This run uses the IHP SG13G2 PDK with a modified .lib file. The gates' delay, capacitance and power values were changed, so the results differ from those of the original IHP SG13G2. The other PDK files (.lef, .gds, wire RC) are unchanged.

`src/rtl/dsp_wb_master_pkg.sv`:
```
// Shared definitions for the DSP Wishbone master: FSM states, classic-cycle
// bus constants and err_flags bit positions.
package dsp_wb_master_pkg;

    typedef enum logic [1:0] {
        ST_IDLE,
        ST_BUS,
        ST_RETRY,
        ST_HOLD
    } wb_state_t;

    // Classic single-transfer cycles only
    localparam logic [2:0] CTI_CLASSIC = 3'b000;
    localparam logic [1:0] BTE_LINEAR  = 2'b00;

    // err_flags bit positions
    localparam int unsigned F_WB_ERR_BUS     = 0;
    localparam int unsigned F_WB_ERR_RETRY   = 1;
    localparam int unsigned F_WB_ERR_TIMEOUT = 2;

    // One-hot mask for a single err_flags bit
    function automatic logic [2:0] err_bit(input int unsigned idx);
        logic [2:0] m;
        m      = '0;
        m[idx] = 1'b1;
        return m;
    endfunction

endpackage

```
`src/rtl/dsp_wb_master.sv`:
```
// Single-transfer Wishbone B3 classic master for the DSP file-access engine.
// Converts a start/active request into one Wishbone cycle with retry,
// sticky error reporting and an optional bus watchdog.
// Optional feature: define DSP_WB_MASTER_TIMEOUT_EN to enable the watchdog.
module dsp_wb_master
    import dsp_wb_master_pkg::*;
#(
    parameter int unsigned dw        = 32,
    parameter int unsigned aw        = 32,
    parameter int unsigned MAX_RETRY = 4,
    parameter int unsigned TIMEOUT   = 255
) (
    input  logic          wb_clk,
    input  logic          wb_rst,
    input  logic          start,
    input  logic [aw-1:0] address,
    input  logic [3:0]    selection,
    input  logic          write,
    input  logic [dw-1:0] data_wr,
    output logic [dw-1:0] data_rd,
    output logic          active,
    output logic [aw-1:0] wb_adr_o,
    output logic [dw-1:0] wb_dat_o,
    output logic [3:0]    wb_sel_o,
    output logic          wb_we_o,
    output logic          wb_cyc_o,
    output logic          wb_stb_o,
    output logic [2:0]    wb_cti_o,
    output logic [1:0]    wb_bte_o,
    input  logic [dw-1:0] wb_dat_i,
    input  logic          wb_ack_i,
    input  logic          wb_err_i,
    input  logic          wb_rty_i,
    input  logic          err_clr,
    output logic [2:0]    err_flags
);

    localparam int unsigned RW = (MAX_RETRY > 0) ? $clog2(MAX_RETRY + 1) : 1;
    localparam logic [RW-1:0] RETRY_LIMIT = RW'(MAX_RETRY);

    // A zero watchdog limit would abort every transfer on its first cycle
    if (TIMEOUT < 1) begin : g_bad_timeout
        $error("dsp_wb_master: TIMEOUT must be at least 1");
    end

    wb_state_t     state, state_nxt;
    logic [RW-1:0] retry_cnt;
    logic          load_rd;
    logic          clr_rd;
    logic          retry_inc;
    logic [2:0]    flag_set;
    logic          tmo_hit;
    logic          accept;

    assign accept = (state == ST_IDLE) && start;

`ifdef DSP_WB_MASTER_TIMEOUT_EN
    localparam int unsigned TW = (TIMEOUT > 1) ? $clog2(TIMEOUT) : 1;
    localparam logic [TW-1:0] TMO_LIMIT = TW'(TIMEOUT - 1);

    logic [TW-1:0] tmo_cnt;

    // Watchdog: counts cycles spent in BUS; any other state (including
    // RETRY) rearms it so every re-issue gets a full window.
    always_ff @(posedge wb_clk) begin
        if (wb_rst || state != ST_BUS) begin
            tmo_cnt <= '0;
        end else if (!tmo_hit) begin
            tmo_cnt <= tmo_cnt + 1'b1;
        end
    end

    // Abort on the TIMEOUT-th silent BUS cycle
    always_comb begin
        tmo_hit = (state == ST_BUS) && (tmo_cnt == TMO_LIMIT);
    end
`else
    // Without the watchdog BUS waits indefinitely
    always_comb begin
        tmo_hit = 1'b0;
    end
`endif

    // State register
    always_ff @(posedge wb_clk) begin
        if (wb_rst) begin
            state <= ST_IDLE;
        end else begin
            state <= state_nxt;
        end
    end

    // Next-state and per-cycle datapath controls; bus responses use err > ack > rty
    always_comb begin
        logic done;
        state_nxt = state;
        done      = 1'b0;
        load_rd   = 1'b0;
        clr_rd    = 1'b0;
        retry_inc = 1'b0;
        flag_set  = '0;
        unique case (state)
            ST_IDLE: begin
                if (start) begin
                    state_nxt = ST_BUS;
                end
            end
            ST_BUS: begin
                if (wb_err_i) begin
                    done     = 1'b1;
                    clr_rd   = 1'b1;
                    flag_set = err_bit(F_WB_ERR_BUS);
                end else if (wb_ack_i) begin
                    done    = 1'b1;
                    load_rd = !wb_we_o;
                end else if (wb_rty_i) begin
                    if (retry_cnt == RETRY_LIMIT) begin
                        done     = 1'b1;
                        clr_rd   = 1'b1;
                        flag_set = err_bit(F_WB_ERR_RETRY);
                    end else begin
                        state_nxt = ST_RETRY;
                    end
                end else if (tmo_hit) begin
                    done     = 1'b1;
                    clr_rd   = 1'b1;
                    flag_set = err_bit(F_WB_ERR_TIMEOUT);
                end
                // A start still held at completion parks in HOLD so it
                // cannot launch a second transfer.
                if (done) begin
                    state_nxt = start ? ST_HOLD : ST_IDLE;
                end
            end
            ST_RETRY: begin
                state_nxt = ST_BUS;
                retry_inc = 1'b1;
            end
            ST_HOLD: begin
                if (!start) begin
                    state_nxt = ST_IDLE;
                end
            end
            default: begin
                state_nxt = ST_IDLE;
            end
        endcase
    end

    // Request latch, read data, retry counter and sticky error flags
    always_ff @(posedge wb_clk) begin
        if (wb_rst) begin
            wb_adr_o  <= '0;
            wb_dat_o  <= '0;
            wb_sel_o  <= '0;
            wb_we_o   <= 1'b0;
            data_rd   <= '0;
            retry_cnt <= '0;
            err_flags <= '0;
        end else begin
            if (accept) begin
                wb_adr_o  <= address;
                wb_dat_o  <= data_wr;
                wb_sel_o  <= selection;
                wb_we_o   <= write;
                retry_cnt <= '0;
            end else if (retry_inc) begin
                retry_cnt <= retry_cnt + 1'b1;
            end
            if (load_rd) begin
                data_rd <= wb_dat_i;
            end else if (clr_rd) begin
                data_rd <= '0;
            end
            // A new error in the same cycle as err_clr survives the clear
            err_flags <= (err_flags & ~{3{err_clr}}) | flag_set;
        end
    end

    // Bus strobes decode straight from state so a reset drops them at once
    always_comb begin
        wb_cyc_o = (state == ST_BUS);
        wb_stb_o = (state == ST_BUS);
        active   = (state == ST_BUS) || (state == ST_RETRY);
        wb_cti_o = CTI_CLASSIC;
        wb_bte_o = BTE_LINEAR;
    end

endmodule
```
`config.mk`:
```
export PLATFORM = ihp-sg13g2
export DESIGN_NAME = dsp_wb_master
export DESIGN_NICKNAME = d
export VERILOG_FILES = /design/src/rtl/dsp_wb_master_pkg.sv /design/src/rtl/dsp_wb_master.sv
export SDC_FILE = /design/constraint.sdc
export NUM_CORES = 1
export LEC_CHECK = 0
export BUFFER_PORTS_ARGS = -buffer_cell sg13g2_buf_2
export CORE_MARGIN = 24
export CORE_UTILIZATION = 40
export DETAILED_ROUTE_END_ITERATION = 12
export GPL_ROUTABILITY_DRIVEN = 1
export GPL_TIMING_DRIVEN = 0
export LIB_FILES = /design/modified/sg13g2_stdcell_typ_1p20V_25C.lib
export PLACE_DENSITY = 0.68
export SLEW_MARGIN = 0
export SYNTH_ARGS = -nofsm -noshare
export SYNTH_HDL_FRONTEND = slang
export SYNTH_SLANG_ARGS = --single-unit
```
`constraint.sdc`:
```
create_clock -name wb_clk -period 1.2 [get_ports wb_clk]
set_input_delay 0.06 -clock wb_clk [delete_from_list [all_inputs] [get_ports wb_clk]]
set_output_delay 0.06 -clock wb_clk [all_outputs]
set_load 0.03 [all_outputs]
```
`ihp-sg13g2_excerpts/config.mk`:
```
# Some lines of ihp-sg13g2/config.mk
# A value set with ?= is a default, which the design's own settings replace.
export DONT_USE_CELLS += \
sg13g2_lgcp_1 \
sg13g2_sighold \
sg13g2_slgcp_1 \
sg13g2_dfrbp_2
export CORE_MARGIN ?= 17.5
export PLACE_DENSITY ?= 0.65
export MIN_ROUTING_LAYER    ?= Metal2
export MAX_ROUTING_LAYER    ?= Metal5
```
`ihp-sg13g2_excerpts/tech.lef`:
```
# Some lines of ihp-sg13g2/lef/sg13g2_tech.lef
LAYER Metal2
  TYPE ROUTING ;
  DIRECTION VERTICAL ;
  PITCH 0.48 ;
  WIDTH 0.20 ;
END Metal2
LAYER Metal3
  TYPE ROUTING ;
  DIRECTION HORIZONTAL ;
  PITCH 0.42 ;
  WIDTH 0.20 ;
END Metal3
LAYER Metal4
  TYPE ROUTING ;
  DIRECTION VERTICAL ;
  PITCH 0.48 ;
  WIDTH 0.20 ;
END Metal4
LAYER Metal5
  TYPE ROUTING ;
  DIRECTION HORIZONTAL ;
  PITCH 0.42 ;
  WIDTH 0.20 ;
END Metal5
# Some lines of ihp-sg13g2/lef/sg13g2_stdcell.lef
SITE CoreSite
  CLASS CORE ;
  SIZE 0.48 BY 3.78 ;
END CoreSite
```
`ihp-sg13g2_excerpts/setRC.tcl`:
```
# Some lines of ihp-sg13g2/setRC.tcl
# kohm/um and pF/um, for estimates until the routed wires are extracted.
set_layer_rc -layer Metal2 -resistance 2.53519E-03 -capacitance 1.69121E-04
set_layer_rc -layer Metal3 -resistance 1.54329E-03 -capacitance 1.82832E-04
set_layer_rc -layer Metal4 -resistance 6.31424E-04 -capacitance 1.66454E-04
set_layer_rc -layer Metal5 -resistance 6.84051E-04 -capacitance 8.57431E-05
set_wire_rc -signal -resistance 2.07259E-03 -capacitance 1.73072E-04
set_wire_rc -clock -resistance 2.48603E-03 -capacitance 1.44812E-04
```
`ihp-sg13g2_excerpts/modified/cells.lib`:
```
/* modified .lib: these are not the original PDK's values */
/* Excerpt of the modified library that the flow read. It holds, for a selection of cell families,
   the type with the most total area after synthesis of the first run. Some cells of the worst setup
   path after layout of the first run are included. Delay tables are given for some arcs of that
   path, cut to the rows and columns near its slews and loads. Where several tables fit an arc's
   edges, the slowest sets its delay; tables that set no delay on this path are left out. Further
   tables are examples, with their first few index points only. Everything else is left out. */
/* /design/modified/sg13g2_stdcell_typ_1p20V_25C.lib (modified) */
library (sg13g2_stdcell_typ_1p20V_25C) {
  delay_model : table_lookup;
  capacitive_load_unit (1,pf);
  leakage_power_unit : "1pW";
  time_unit : "1ns";
  voltage_unit : "1V";
  input_threshold_pct_fall : 50;
  input_threshold_pct_rise : 50;
  nom_voltage : 1.2;
  output_threshold_pct_fall : 50;
  output_threshold_pct_rise : 50;
  slew_lower_threshold_pct_fall : 20;
  slew_lower_threshold_pct_rise : 20;
  slew_upper_threshold_pct_fall : 80;
  slew_upper_threshold_pct_rise : 80;
  power_lut_template (POWER_7x7ds1) {
    variable_1 : input_transition_time;
    variable_2 : total_output_net_capacitance;
  }
  lu_table_template (TIMING_DELAY_7x7ds1) {
    variable_1 : input_net_transition;
    variable_2 : total_output_net_capacitance;
  }
  power_lut_template (passive_POWER_7x1ds1) {
    variable_1 : input_transition_time;
  }
  cell (sg13g2_a21oi_1) {
    area : 9.072;
    cell_leakage_power : 99.595;
    pin (Y) {
      direction : "output";
      function : "!((A1*A2)+B1)";
      max_capacitance : 0.3;
      timing () {
        related_pin : "A1";
        timing_sense : negative_unate;
        timing_type : combinational;
        cell_rise (TIMING_DELAY_7x7ds1) {
          index_1 ("0.0186, 0.0966, 0.174");
          index_2 ("0.001, 0.0234");
          values ( \
            "0.0605142, 0.230527", \
            "0.0937157, 0.272399", \
            "0.11189, 0.307603" \
          );
        }
      }
      internal_power () {
        related_pin : "B1";
        rise_power (POWER_7x7ds1) {
          index_1 ("0.0186, 0.0966");
          index_2 ("0.001, 0.0234");
          values ( \
            "0.00196225, 0.00235377", \
            "0.00191024, 0.00213601" \
          );
        }
      }
    }
    pin (A1) {
      direction : "input";
      capacitance : 0.00370712;
    }
    pin (A2) {
      direction : "input";
      capacitance : 0.00375087;
    }
    pin (B1) {
      direction : "input";
      capacitance : 0.0035403;
    }
  }
  cell (sg13g2_and3_1) {
    area : 12.7008;
    cell_leakage_power : 134.929;
    pin (X) {
      direction : "output";
      function : "(A*B*C)";
      max_capacitance : 0.3;
      timing () {
        related_pin : "A";
        timing_sense : positive_unate;
        timing_type : combinational;
        cell_rise (TIMING_DELAY_7x7ds1) {
          index_1 ("0.0186, 0.0966");
          index_2 ("0.001, 0.0234");
          values ( \
            "0.0907994, 0.167163", \
            "0.122917, 0.199796" \
          );
        }
      }
    }
    pin (A) {
      direction : "input";
      capacitance : 0.00240893;
    }
    pin (B) {
      direction : "input";
      capacitance : 0.00238869;
    }
    pin (C) {
      direction : "input";
      capacitance : 0.00239636;
    }
  }
  cell (sg13g2_buf_2) {
    area : 9.072;
    pin (X) {
      direction : "output";
      function : "A";
      max_capacitance : 0.6;
      timing () {
        related_pin : "A";
        timing_sense : positive_unate;
        timing_type : combinational;
        cell_rise (TIMING_DELAY_7x7ds1) {
          index_1 ("0.0186, 0.0966, 0.174");
          index_2 ("0.001, 0.0468, 0.078");
          values ( \
            "0.0622358, 0.140084, 0.188663", \
            "0.103794, 0.182843, 0.231368", \
            "0.130684, 0.211376, 0.259976" \
          );
        }
      }
    }
    pin (A) {
      direction : "input";
      capacitance : 0.00238353;
    }
  }
  cell (sg13g2_buf_8) {
    area : 23.5872;
    cell_leakage_power : 374.053;
    pin (X) {
      direction : "output";
      function : "A";
      max_capacitance : 2.4;
      timing () {
        related_pin : "A";
        timing_sense : positive_unate;
        timing_type : combinational;
        cell_rise (TIMING_DELAY_7x7ds1) {
          index_1 ("0.0186, 0.0966, 0.174, 0.3294");
          index_2 ("0.001, 0.1872");
          values ( \
            "0.0620161, 0.142869", \
            "0.103983, 0.186141", \
            "0.131286, 0.215624", \
            "0.170767, 0.260059" \
          );
        }
      }
    }
    pin (A) {
      direction : "input";
      capacitance : 0.00779486;
    }
  }
  cell (sg13g2_dfrbpq_1) {
    area : 48.9888;
    cell_leakage_power : 275.679;
    pin (Q) {
      direction : "output";
      function : "IQ";
      max_capacitance : 0.3;
    }
    pin (CLK) {
      direction : "input";
      capacitance : 0.00360058;
      internal_power () {
        rise_power (passive_POWER_7x1ds1) {
          index_1 ("0.0186, 0.0966, 0.174");
          values ( \
            "0.00618621, 0.00596988, 0.00598466" \
          );
        }
      }
    }
    pin (D) {
      direction : "input";
      capacitance : 0.00184551;
    }
    pin (RESET_B) {
      direction : "input";
      capacitance : 0.00661266;
    }
    ff (IQ,IQN) {
      clear : "RESET_B'";
      clocked_on : "CLK";
      next_state : "D";
    }
  }
  cell (sg13g2_dfrbpq_2) {
    area : 50.8032;
    pin (Q) {
      direction : "output";
      function : "IQ";
      max_capacitance : 0.6;
      timing () {
        related_pin : "CLK";
        timing_sense : non_unate;
        timing_type : rising_edge;
        cell_rise (TIMING_DELAY_7x7ds1) {
          index_1 ("0.0186, 0.0966");
          index_2 ("0.001, 0.0468");
          values ( \
            "0.175853, 0.251207", \
            "0.215279, 0.290624" \
          );
        }
      }
    }
    pin (CLK) {
      direction : "input";
      capacitance : 0.00361278;
    }
    pin (D) {
      direction : "input";
      capacitance : 0.00185026;
    }
    pin (RESET_B) {
      direction : "input";
      capacitance : 0.00666994;
    }
    ff (IQ,IQN) {
      clear : "RESET_B'";
      clocked_on : "CLK";
      next_state : "D";
    }
  }
  cell (sg13g2_inv_1) {
    area : 5.4432;
    cell_leakage_power : 31.5016;
    pin (Y) {
      direction : "output";
      function : "!(A)";
      max_capacitance : 0.3;
      timing () {
        related_pin : "A";
        timing_sense : negative_unate;
        timing_type : combinational;
        cell_rise (TIMING_DELAY_7x7ds1) {
          index_1 ("0.0186, 0.0966, 0.174");
          index_2 ("0.001, 0.0234");
          values ( \
            "0.0170687, 0.0704644", \
            "0.0330617, 0.105725", \
            "0.0410512, 0.133655" \
          );
        }
      }
    }
    pin (A) {
      direction : "input";
      capacitance : 0.00326889;
    }
  }
  cell (sg13g2_mux2_1) {
    area : 18.144;
    cell_leakage_power : 140.413;
    pin (X) {
      direction : "output";
      function : "(!S*A0)+(S*A1)";
      max_capacitance : 0.3;
      timing () {
        related_pin : "A0";
        timing_sense : positive_unate;
        timing_type : combinational;
        cell_rise (TIMING_DELAY_7x7ds1) {
          index_1 ("0.0186, 0.0966, 0.174");
          index_2 ("0.001, 0.0234, 0.039");
          values ( \
            "0.0909821, 0.172309, 0.223429", \
            "0.13188, 0.213591, 0.264821", \
            "0.159711, 0.24245, 0.293845" \
          );
        }
      }
    }
    pin (A0) {
      direction : "input";
      capacitance : 0.00328105;
    }
    pin (A1) {
      direction : "input";
      capacitance : 0.00340384;
    }
    pin (S) {
      direction : "input";
      capacitance : 0.00595937;
    }
  }
  cell (sg13g2_nand2_1) {
    area : 7.2576;
    cell_leakage_power : 42.2477;
    pin (Y) {
      direction : "output";
      function : "!(A*B)";
      max_capacitance : 0.3;
      timing () {
        related_pin : "B";
        timing_sense : negative_unate;
        timing_type : combinational;
        cell_fall (TIMING_DELAY_7x7ds1) {
          index_1 ("0.0186, 0.0966, 0.174");
          index_2 ("0.001, 0.0234, 0.039");
          values ( \
            "0.0361127, 0.13202, 0.197615", \
            "0.0614852, 0.170012, 0.236414", \
            "0.0761903, 0.20225, 0.271922" \
          );
        }
      }
      internal_power () {
        related_pin : "B";
        rise_power (POWER_7x7ds1) {
          index_1 ("0.0186, 0.0966, 0.174");
          index_2 ("0.001, 0.0234");
          values ( \
            "0.00161125, 0.00173311", \
            "0.00148524, 0.00162067", \
            "0.00158133, 0.00156973" \
          );
        }
      }
    }
    pin (A) {
      direction : "input";
      capacitance : 0.00279935;
    }
    pin (B) {
      direction : "input";
      capacitance : 0.00288878;
    }
  }
  cell (sg13g2_nand2b_1) {
    area : 9.072;
    pin (Y) {
      direction : "output";
      function : "!(!A_N*B)";
      max_capacitance : 0.3;
      timing () {
        related_pin : "B";
        timing_sense : negative_unate;
        timing_type : combinational;
        cell_fall (TIMING_DELAY_7x7ds1) {
          index_1 ("0.0186, 0.0966");
          index_2 ("0.001, 0.0234, 0.039");
          values ( \
            "0.0389911, 0.136481, 0.202356", \
            "0.0630042, 0.173005, 0.239832" \
          );
        }
      }
    }
    pin (A_N) {
      direction : "input";
      capacitance : 0.00217491;
    }
    pin (B) {
      direction : "input";
      capacitance : 0.00293461;
    }
  }
  cell (sg13g2_nor2_1) {
    area : 7.2576;
    cell_leakage_power : 54.7295;
    pin (Y) {
      direction : "output";
      function : "!(A+B)";
      max_capacitance : 0.3;
    }
    pin (A) {
      direction : "input";
      capacitance : 0.00270621;
    }
    pin (B) {
      direction : "input";
      capacitance : 0.00259796;
    }
  }
  cell (sg13g2_nor4_2) {
    area : 21.7728;
    pin (Y) {
      direction : "output";
      function : "!(A+B+C+D)";
      max_capacitance : 0.6;
      timing () {
        related_pin : "A";
        timing_sense : negative_unate;
        timing_type : combinational;
        cell_rise (TIMING_DELAY_7x7ds1) {
          index_1 ("0.0186, 0.0966");
          index_2 ("0.001, 0.0468");
          values ( \
            "0.126773, 0.44017", \
            "0.155792, 0.469817" \
          );
        }
      }
    }
    pin (A) {
      direction : "input";
      capacitance : 0.0051254;
    }
    pin (B) {
      direction : "input";
      capacitance : 0.00508827;
    }
    pin (C) {
      direction : "input";
      capacitance : 0.00504813;
    }
    pin (D) {
      direction : "input";
      capacitance : 0.00492523;
    }
  }
  cell (sg13g2_o21ai_1) {
    area : 9.072;
    cell_leakage_power : 83.5824;
    pin (Y) {
      direction : "output";
      function : "!((A1+A2)*B1)";
      max_capacitance : 0.3;
      timing () {
        related_pin : "B1";
        timing_sense : negative_unate;
        timing_type : combinational;
        when : "(!A1 * A2)";
        cell_rise (TIMING_DELAY_7x7ds1) {
          index_1 ("0.0186, 0.0966");
          index_2 ("0.001, 0.0234, 0.039");
          values ( \
            "0.0351231, 0.139176, 0.209242", \
            "0.0669893, 0.197323, 0.268913" \
          );
        }
      }
    }
    pin (A1) {
      direction : "input";
      capacitance : 0.0030344;
    }
    pin (A2) {
      direction : "input";
      capacitance : 0.00300654;
    }
    pin (B1) {
      direction : "input";
      capacitance : 0.00288867;
    }
  }
  cell (sg13g2_or3_2) {
    area : 14.5152;
    cell_leakage_power : 156.754;
    pin (X) {
      direction : "output";
      function : "(A+B+C)";
      max_capacitance : 0.6;
      timing () {
        related_pin : "A";
        timing_sense : positive_unate;
        timing_type : combinational;
        cell_rise (TIMING_DELAY_7x7ds1) {
          index_1 ("0.0186, 0.0966");
          index_2 ("0.001, 0.0468, 0.078");
          values ( \
            "0.0908518, 0.180714, 0.234305", \
            "0.144259, 0.234983, 0.288419" \
          );
        }
      }
    }
    pin (A) {
      direction : "input";
      capacitance : 0.00338725;
    }
    pin (B) {
      direction : "input";
      capacitance : 0.00330322;
    }
    pin (C) {
      direction : "input";
      capacitance : 0.00313969;
    }
  }
  cell (sg13g2_tiehi) {
    area : 7.2576;
    cell_leakage_power : 54.0015;
    pin (L_HI) {
      direction : "output";
      function : "1";
    }
  }
  cell (sg13g2_xnor2_1) {
    area : 14.5152;
    cell_leakage_power : 136.337;
    pin (Y) {
      direction : "output";
      function : "!(A^B)";
      max_capacitance : 0.3;
      timing () {
        related_pin : "A";
        timing_sense : non_unate;
        timing_type : combinational;
        cell_rise (TIMING_DELAY_7x7ds1) {
          index_1 ("0.0186, 0.0966, 0.174");
          index_2 ("0.001, 0.0234, 0.039");
          values ( \
            "0.0745227, 0.255389, 0.378595", \
            "0.112255, 0.299459, 0.423164", \
            "0.135695, 0.337523, 0.462297" \
          );
        }
      }
    }
    pin (A) {
      direction : "input";
      capacitance : 0.00607153;
    }
    pin (B) {
      direction : "input";
      capacitance : 0.00549537;
    }
  }
}
```
Results with the modified .lib:
# == Use of the excerpt's cells after synthesis of the first run ==
# synth_cells_by_type
lib_cell,n,area_um2
dfrbpq_1,109,5339.8
nand2_1,173,1255.6
a21oi_1,73,662.3
o21ai_1,38,344.7
inv_1,39,212.3
buf_8,8,188.7
buf_2,7,63.5
nand2b_1,5,45.4
nor2_1,5,36.3
nor4_2,1,21.8
mux2_1,1,18.1
or3_2,1,14.5
xnor2_1,1,14.5
and3_1,1,12.7
tiehi,1,7.3
types not in the excerpt (13),39,386.4
total,502,8623.8

# == Slew, load and delay along the final worst setup path of the first run ==
# Loads are pin plus wire capacitance. Wire resistance can move a delay away from a plain table lookup.
# layout_launch
path_kind,register to register
launch_clock_arrival_ns,0.3197
# layout_arcs
lib_cell,pins,edge_in_out,input_wire_delay_ns,input_slew_ns,fanout,load_pF,arc_delay_ns
dfrbpq_2,CLK -> Q,rise -> rise,0.0000,0.0340,3,0.0169,0.2096
nand2b_1,B -> Y,rise -> fall,0.0003,0.0494,2,0.0120,0.0985
nor4_2,A -> Y,fall -> rise,0.0002,0.0845,1,0.0099,0.2122
buf_8,A -> X,rise -> rise,0.0001,0.1652,4,0.0373,0.1443
buf_8,A -> X,rise -> rise,0.0010,0.0414,3,0.0217,0.0832
buf_2,A -> X,rise -> rise,0.0006,0.0276,8,0.0386,0.1305
nand2_1,B -> Y,rise -> fall,0.0004,0.0970,1,0.0072,0.0917
o21ai_1,B1 -> Y,fall -> rise,0.0001,0.0601,1,0.0073,0.0852
# layout_capture
arrival_time_ns,1.3776
required_time_ns,1.3643
setup_slack_ns,-0.0132

Results with the modified .lib:
==> results of run 1 <==
## registers in the layout, indices dropped and copies added, names as in the netlist
register and count:
data_rd 32, err_flags 3, retry_cnt 3, state 2, wb_adr_o 32, wb_dat_o 32, wb_sel_o 4, wb_we_o 1
## tightest hold or removal path, stage by stage
cell	delay, ps
buf_8	60
buf_1	110
a221oi_1	70
## power groups by stage
stage               logic (mW)  clock network (mW)  registers [mW]
global placement         0.738                   0            2.94
finish                    1.16                2.93            2.92
global route              1.25                3.12            2.93
CTS                       1.05                3.00            2.92
detailed placement       0.777                   0            2.94
floorplan                0.303                   0            3.08
## Yosys cell counts (all sizes together), types with 2 or more instances
master and count:
dfrbpq 109, or3 2, inv 39, nor3 4
a21oi 73, nor2b 3, nor2 5, nand2 173
o21ai 38, buf 40, nand2b 5
## layer usage
layer   vias up  track usage [%]
Metal1     2580                -
Metal2     2272             23.6
Metal3      112             13.4
Metal4        2            0.642
Metal5        -                0
## repair_timing
action | CTS | global route
hold buffers | 105 | 0
endpoints found under the setup margin | 106 | 94
setup buffers | 14 | 9
hold endpoints to repair | 104 | 0
pin swaps | 15 | 15
resized for setup | 85 | 67
## cell families (layout without fill, tap and decap cells)
logic type	Yosys count	after routing	share of synthesized area, %
buffers and inverters	79	476	8.18
AOI/OAI and AO/OA	114	114	12.1
and+or+nand+nor	196	196	17.2
other	2	114	0.168
DFF	109	109	61.9
muxes	1	1	0.210
xor gates and xnor gates	1	1	0.168
## final timing paths
check / endpoint / cells past startpoint / slack (ps)
min reg2reg: data_rd[5] / 2 / 330
max: data_rd[28] / 7 / -10
min: state[0] / 3 / 20
max reg2reg: data_rd[28] / 7 / -10
## cell type report
type,count,share of cell area (%)
flip-flops and latches,109,35.1
repair buffers,368,29.4
multi-input cells,312,18.4
clock buffers,32,5.78
tie cells,114,5.44
plain buffers,37,4.46
inverters,39,1.39
## metrics by stage
stage / std cells / hold slack [ps] / power (mW) / utilization (%)
finish: 1011 / 21.5 / 7.01 / 72.4
global route: 1011 / 29.3 / 7.30 / 72.4
floorplan: 614 / 174 / 3.38 / -
CTS: 1005 / 5.13 / 6.96 / 69.9
global placement: 827 / 248 / 3.67 / 54.1
detailed placement: 857 / 253 / 3.72 / 55.1
==> results.tsv, run 1 <==
metric	value	unit
Slowest Stage Delay on Critical Path	210	ps
area leader, netlist	dfrbpq_1	
FF-to-FF Start	state[0]	
Routed WL per cell	26.4	µm
largest net degree at the start of global routing	17	
max-fanout violation count	1	
Worst setup startpoint	state[0]	
hpwl dp	18700	µm
# DRC	0	
most frequent cells in the layout	buf_2, nand2_1, tiehi	
Netlist cell types	28	
htree depth	4	
worst-path maximum fanout	8	
Final nets	1106	
Leak	392	nW
antenna viol nets, final	0	
CP Class	reg -> reg	
root buffer cell	buf_8	
initial drt markers	276	
total grt overflow	0	
Filler cells	894	
drt via density	4.91	
top_reg_cell synth	dfrbpq_1	
commonest non-fill, non-tap cell in the layout	buf_2	
Multi-input gate area	2800	µm²
tap cell count	0	
TritonCTS clock tree	built	
sw frac	26.1	%
Critical Path AT	1380	ps
clock skew	3.71	ps
most frequent CP cell	buf_8	
PD cells	461	nW/µm²
share of cells above drive strength 1	33.8	%
top cells by area, synth	dfrbpq_1, nand2_1, a21oi_1, o21ai_1, inv_1	
uppermost layer routed	Metal5	
CP max stage cell	dfrbpq_2	
Max Cap Viol	0	
Ys Warns	1	
initial core utilization	41.0	%
DR WL Metal3	10800	µm
# IOs	220	
f_max	0.824	GHz
pre-CTS setup slack	-614	ps
Finished Cell Area	15200	µm²
Longest Clk Path Bufs	2	
Worst-path clk slew	40	ps
post-synth top area share	61.9	%
die height	195	µm
Max rail drop VDD	17.6	mV
Seq/Total Area, Yosys	61.9	%
Fin. Hold Viols	0	
Routability Congestion	0.586	
Inserted Diodes	0	
layout overhead on the synthesized area	76.5	%
failing checks	fanout limit, setup timing	
clock sinks	109	
Die X-Extent	195	µm
setup ws final	-13.2	ps
Pins Over Slew Limit	0	
first-pass GRT wire length	38900	µm
TritonRoute pass-1 iters	4	
Syn Area/Cell	17.2	µm²
initial antenna violation count	0	
die area	38000	µm²
CTS buffer count	17	
Int Pwr	5.18	mW
worst path bufs/invs	3	
area of placed instances	11600	µm²
period utilization	101	%
run status	finished, violations left	
clock share of power	41.8	%
hold crit path type	in -> reg	
Data required, critical path	1360	ps
Slew @ Worst Pin	276	ps
final worst path period need	1210	ps
flops & latches, synth	109	
unrepaired setup endpoints after global routing	true	
synthesized instance count	502	
crit-path cells	nand2b_1, nor4_2, buf_8, buf_8, buf_2, nand2_1, o21ai_1	
row count	38	
startpoint types	flip-flop	
Metal4 routed WL	945	µm
final setup TNS	-27.6	ps
Total GRT Usage	9.12	%
vias in the first global route	5157	
Final setup viols	4	
power share of the sequential group	41.6	%
port buffer count	213	
wl on Metal2	15000	µm
CP delay by family, top	simple AND/OR/NAND/NOR gates	
Core ar.	21000	µm²
worst skew pair latency	320	ps
via count	4966	
Hold Path Origin	wb_rst	
Psw	1.83	mW
Comb pwr share	16.5	%
Netlist Area Pre-Place	8620	µm²
Crit. End Element	flip-flop	
register area	5340	µm²
final WL	26700	µm
max_slew headroom	89.0	%
Note: power is estimated with default switching activity, not from simulation.
==> inputs of run 2 (changes only) <==
--- a/config.mk
+++ b/config.mk
@@ -13,7 +13,9 @@
 export GPL_TIMING_DRIVEN = 0
 export LIB_FILES = /design/modified/sg13g2_stdcell_typ_1p20V_25C.lib
 export PLACE_DENSITY = 0.68
+export RECOVER_POWER = 100
 export SLEW_MARGIN = 0
 export SYNTH_ARGS = -nofsm -noshare
 export SYNTH_HDL_FRONTEND = slang
 export SYNTH_SLANG_ARGS = --single-unit
+export TNS_END_PERCENT = 30
Results with the modified .lib:
==> results.tsv, run 2 (synthesis results as in run 1) <==
metric	value	unit
tap cell count	0	
TritonRoute pass-1 iters	4	
via count	5021	
Multi-input gate area	2930	µm²
Metal2 Use GR	23.2	%
TritonCTS clock tree	built	
most frequent cells in the layout	buf_1, nand2_1, buf_2	
Longest Clk Path Bufs	2	
worst path bufs/invs	4	
initial core utilization	41.0	%
Max rail drop VDD	8.16	mV
CP max stage cell	dfrbpq_2	
htree depth	4	
first-pass GRT wire length	38700	µm
port buffer count	213	
Inserted Diodes	0	
initial antenna violation count	0	
hold crit path type	in -> reg	
crit-path cells	buf_8, nor2b_2, o21ai_1, o21ai_1, buf_4, buf_8, buf_16, o21ai_1	
PD cells	460	nW/µm²
share of cells above drive strength 1	26.9	%
antenna viol nets, final	0	
area of placed instances	11600	µm²
unrepaired setup endpoints after global routing	true	
Worst-path clk slew	40	ps
CTS buffer count	17	
Core ar.	21000	µm²
Final setup viols	7	
CP delay by family, top	buffers and inverters	
layout overhead on the synthesized area	78.6	%
GRT Max-Usage Layer	Metal2	
clock sinks	109	
max_slew headroom	87.7	%
Total GRT Usage	8.98	%
GR Util Metal4	0.321	%
run status	finished, violations left	
Routability Congestion	0.573	
Die X-Extent	195	µm
f_max	0.806	GHz
Crit. End Element	flip-flop	
setup ws final	-40.4	ps
die height	195	µm
Fin. Hold Viols	0	
final worst path period need	1240	ps
die area	38000	µm²
total grt overflow	0	
Slew @ Worst Pin	310	ps
max-fanout violation count	1	
hpwl dp	18800	µm
Final nets	1110	
Critical Path AT	1410	ps
most frequent CP cell	o21ai_1	
pre-CTS setup slack	-624	ps
worst skew pair latency	320	ps
row count	38	
failing checks	fanout limit, setup timing	
Data required, critical path	1370	ps
period utilization	103	%
worst-path maximum fanout	8	
top flop regs	data_rd (32), wb_adr_o (32), wb_dat_o (32)	
startpoint types	flip-flop	
Routed WL per cell	26.5	µm
initial drt markers	389	
vias in the first global route	5200	
# IOs	220	
Pins Over Slew Limit	0	
final WL	26900	µm
commonest non-fill, non-tap cell in the layout	buf_1	
clock skew	3.30	ps
# DRC	0	
Max Cap Viol	0	
drt via density	4.95	
root buffer cell	buf_8	
post-route insts no fill	1015	
cell total after placement	857	
Leak	381	nW
Filler cells	894	
CP Class	reg -> reg	
grt Metal3 use	13.5	%
Finished Cell Area	15400	µm²
register area	5340	µm²
largest net degree at the start of global routing	17	
Slowest Stage Delay on Critical Path	220	ps
run 2: changes by cell type in the layout (fill, tap and decap cells not counted), sizes merged:
cell  change
buf       +4
run 2: metal layers:
| layer | wire, µm | up-vias | part of all wire (%) |
|---|---|---|---|
| Metal1 | - | 2588 | - |
| Metal3 | 11000 | 100 | 41 |
| Metal5 | 0 | - | 0 |
| Metal2 | 15300 | 2333 | 57 |
| Metal4 | 616 | 0 | 2.3 |
run 2: timing repair:
item,in CTS,in global routing
setup endpoints to repair,105,91
endpoints found under the hold margin,104,0
pin swaps,13,48
resized for setup,77,126
setup buffers,14,12
hold buffers,105,0
run 2: layout make-up:
cell class                 instances  share of cell area [%]
clock buffer                      32                    5.71
tie                              114                    5.37
timing repair buffer             373                    29.0
multi-input combinational        312                    19.0
buffer                            36                    4.82
inverter                          39                    1.38
sequential                       109                    34.7
run 2: per-stage QoR:
stage                     hold slack [ps]  utilization (%)  power [mW]  TNS (ps)
after CTS                            5.05             69.7        6.97      -236
after floorplan                       174                -        3.38      -457
after detailed placement              252             55.1        3.72    -32210
after global routing                 27.8             73.2        7.36     -3290
final                                25.5             73.2        7.09      -102
after global placement                248             54.1        3.67      -394
run 2: worst paths after layout:
path | endpoint | slack, ps | from | cells past startpoint
setup reg to reg | data_rd[29] | -40 | state[0] | 8
hold reg to reg | wb_adr_o[8] | 320 | wb_adr_o[8] | 2
hold / removal | err_flags[0] | 30 | wb_err_i | 3
setup / recovery | data_rd[29] | -40 | state[0] | 8
run 2: power breakdown:
part	switching (mW)	total (mW)	internal, mW
combinational	0.651	1.22	0.570
clock	1.16	2.94	1.78
sequential	0.0605	2.92	2.86
total	1.87	7.09	5.21
run 2: worst min-delay path: stages:
cell	delay (ps)
buf_2	90
a22oi_1	100
nor2_1	60
==> inputs of run 3 (changes only) <==
==> constraint.sdc (replaced) <==
create_clock -name wb_clk -period 1.5 [get_ports wb_clk]
set_input_delay 0.075 -clock wb_clk [delete_from_list [all_inputs] [get_ports wb_clk]]
set_output_delay 0.075 -clock wb_clk [all_outputs]
set_load 0.03 [all_outputs]
Results with the modified .lib:
==> results.tsv, run 3 (synthesis results as in run 1) <==
metric	value	unit
run status	finished, violations left	
failing checks	fanout limit	
Crit. End Element	flip-flop	
hpwl dp	18900	µm
Die X-Extent	195	µm
Total GRT Usage	8.90	%
f_max	0.718	GHz
PD cells	381	nW/µm²
final setup TNS	0	ps
DR WL Metal3	10600	µm
Max Cap Viol	0	
root buffer cell	buf_8	
cell total after placement	857	
Core ar.	21000	µm²
row count	38	
die height	195	µm
worst-path maximum fanout	8	
antenna viol nets, final	0	
initial drt markers	263	
htree depth	4	
first-pass GRT wire length	38100	µm
capturing point of the worst reg2reg path	wb_adr_o[13]	
via count	4848	
initial antenna violation count	0	
die area	38000	µm²
Filler cells	1029	
Routability Congestion	0.589	
Data required, critical path	1660	ps
Final nets	1091	
commonest non-fill, non-tap cell in the layout	nand2_1	
Longest Clk Path Bufs	2	
Fin. Hold Viols	0	
CP delay by family, top	buffers and inverters	
Metal4 routed WL	787	µm
clock sinks	109	
Worst-path clk slew	30	ps
most frequent cells in the layout	nand2_1, buf_1, buf_2	
startpoint types	input port	
total grt overflow	0	
post-route insts no fill	984	
initial core utilization	41.0	%
Worst Hold End	err_flags[1]	
drt via density	4.93	
Inserted Diodes	0	
FF-to-FF Start	state[1]	
period utilization	92.9	%
# DRC	0	
layout overhead on the synthesized area	62.3	%
Pins Over Slew Limit	0	
TritonCTS clock tree	built	
Slowest Stage Delay on Critical Path	410	ps
wl on Metal2	14100	µm
R2R Setup Slk	120	ps
CP max stage cell	dlygate4sd3_1	
hold crit path type	in -> reg	
worst skew pair latency	320	ps
Leak	437	nW
tap cell count	0	
Routed WL per cell	26.0	µm
port buffer count	213	
TritonRoute pass-1 iters	4	
Worst R2R Path Depth	9	
CP Class	in -> reg	
hold path depth	4	
CTS buffer count	17	
final WL	25600	µm
vias in the first global route	5105	
Final Power	5.34	mW
clock skew	6.66	ps
# IOs	220	
top flop regs	data_rd (32), wb_adr_o (32), wb_dat_o (32)	
Max rail drop VDD	7.44	mV
unrepaired setup endpoints after global routing	false	
Critical Path AT	1550	ps
share of cells above drive strength 1	16.8	%
max_slew headroom	91.2	%
crit-path cells	dlygate4sd3_1, buf_1, nand2b_1, nor4_2, buf_8, buf_8, buf_1, nand2_1, o21ai_1	
final worst path period need	1390	ps
worst path bufs/invs	5	
max-fanout violation count	1	
Final setup viols	0	
Slew @ Worst Pin	220	ps
largest net degree at the start of global routing	17	
Hold Path Origin	err_clr	
run 3: cell count changes in the layout (fill, tap and decap cells not counted), sizes merged:
| cell | change |
|---|---|
| buf | -29 |
| dlygate4sd3 | -2 |
run 3: per-stage QoR:
step	cell area (µm²)	hold WS, ps	setup slack [ps]	utilization [%]
final	14000	12.4	107	66.5
after global routing	14000	27.6	7.95	66.5
after CTS	14100	4.42	3.49	67.1
after detailed placement	11600	269	-329	55.1
after global placement	11400	263	267	54.1
after floorplan	9440	189	271	-
run 3: tightest hold or removal path: cells and delay by family:
family,cells,cell delay [ps]
AND/OR/NAND/NOR,1,40
buffers and inverters,2,100
AO/OA/AOI/OAI,1,70
run 3: layer usage:
layer   track usage, %  share of wire (%)  up-vias
Metal2            23.1                 55     2204
Metal5               0               0.17        -
Metal1               -                  -     2527
Metal3            13.3                 42      112
Metal4           0.298                3.1        5
run 3: timing repair:
item                                    4_1_cts  5_1_grt
setup buffers                                 4        1
resized for setup                             9       21
hold buffers                                103        0
pin swaps                                     1        6
endpoints found under the hold margin       103        0
endpoints found under the setup margin       90       84
run 3: report_power, final:
part / total [mW] / switching [mW] / internal [mW]
combinational: 0.769 / 0.453 / 0.315
sequential: 2.33 / 0.0403 / 2.29
clock: 2.24 / 0.887 / 1.35
total: 5.34 / 1.38 / 3.96
run 3: layout make-up:
cell class	instances	area (µm²)	area share, %
tie cells	114	827	5.91
multi-input cells	312	2560	18.3
flip-flops and latches	109	5340	38.2
clock buffers	20	793	5.67
inverters	39	212	1.52
plain buffers	39	466	3.33
repair buffers	351	3790	27.1
run 3: worst max path at each step:
stage | startpoint | end | slack [ps] | cells after the start
floorplan | state[0] | data_rd[10] | 270 | 7
global placement | state[0] | data_rd[21] | 270 | 7
detailed placement | state[0] | wb_adr_o[13] | -330 | 10
CTS | state[0] | data_rd[19] | 3 | 9
global route | state[0] | data_rd[20] | 8 | 9
finish | wb_rst | data_rd[30] | 110 | 9
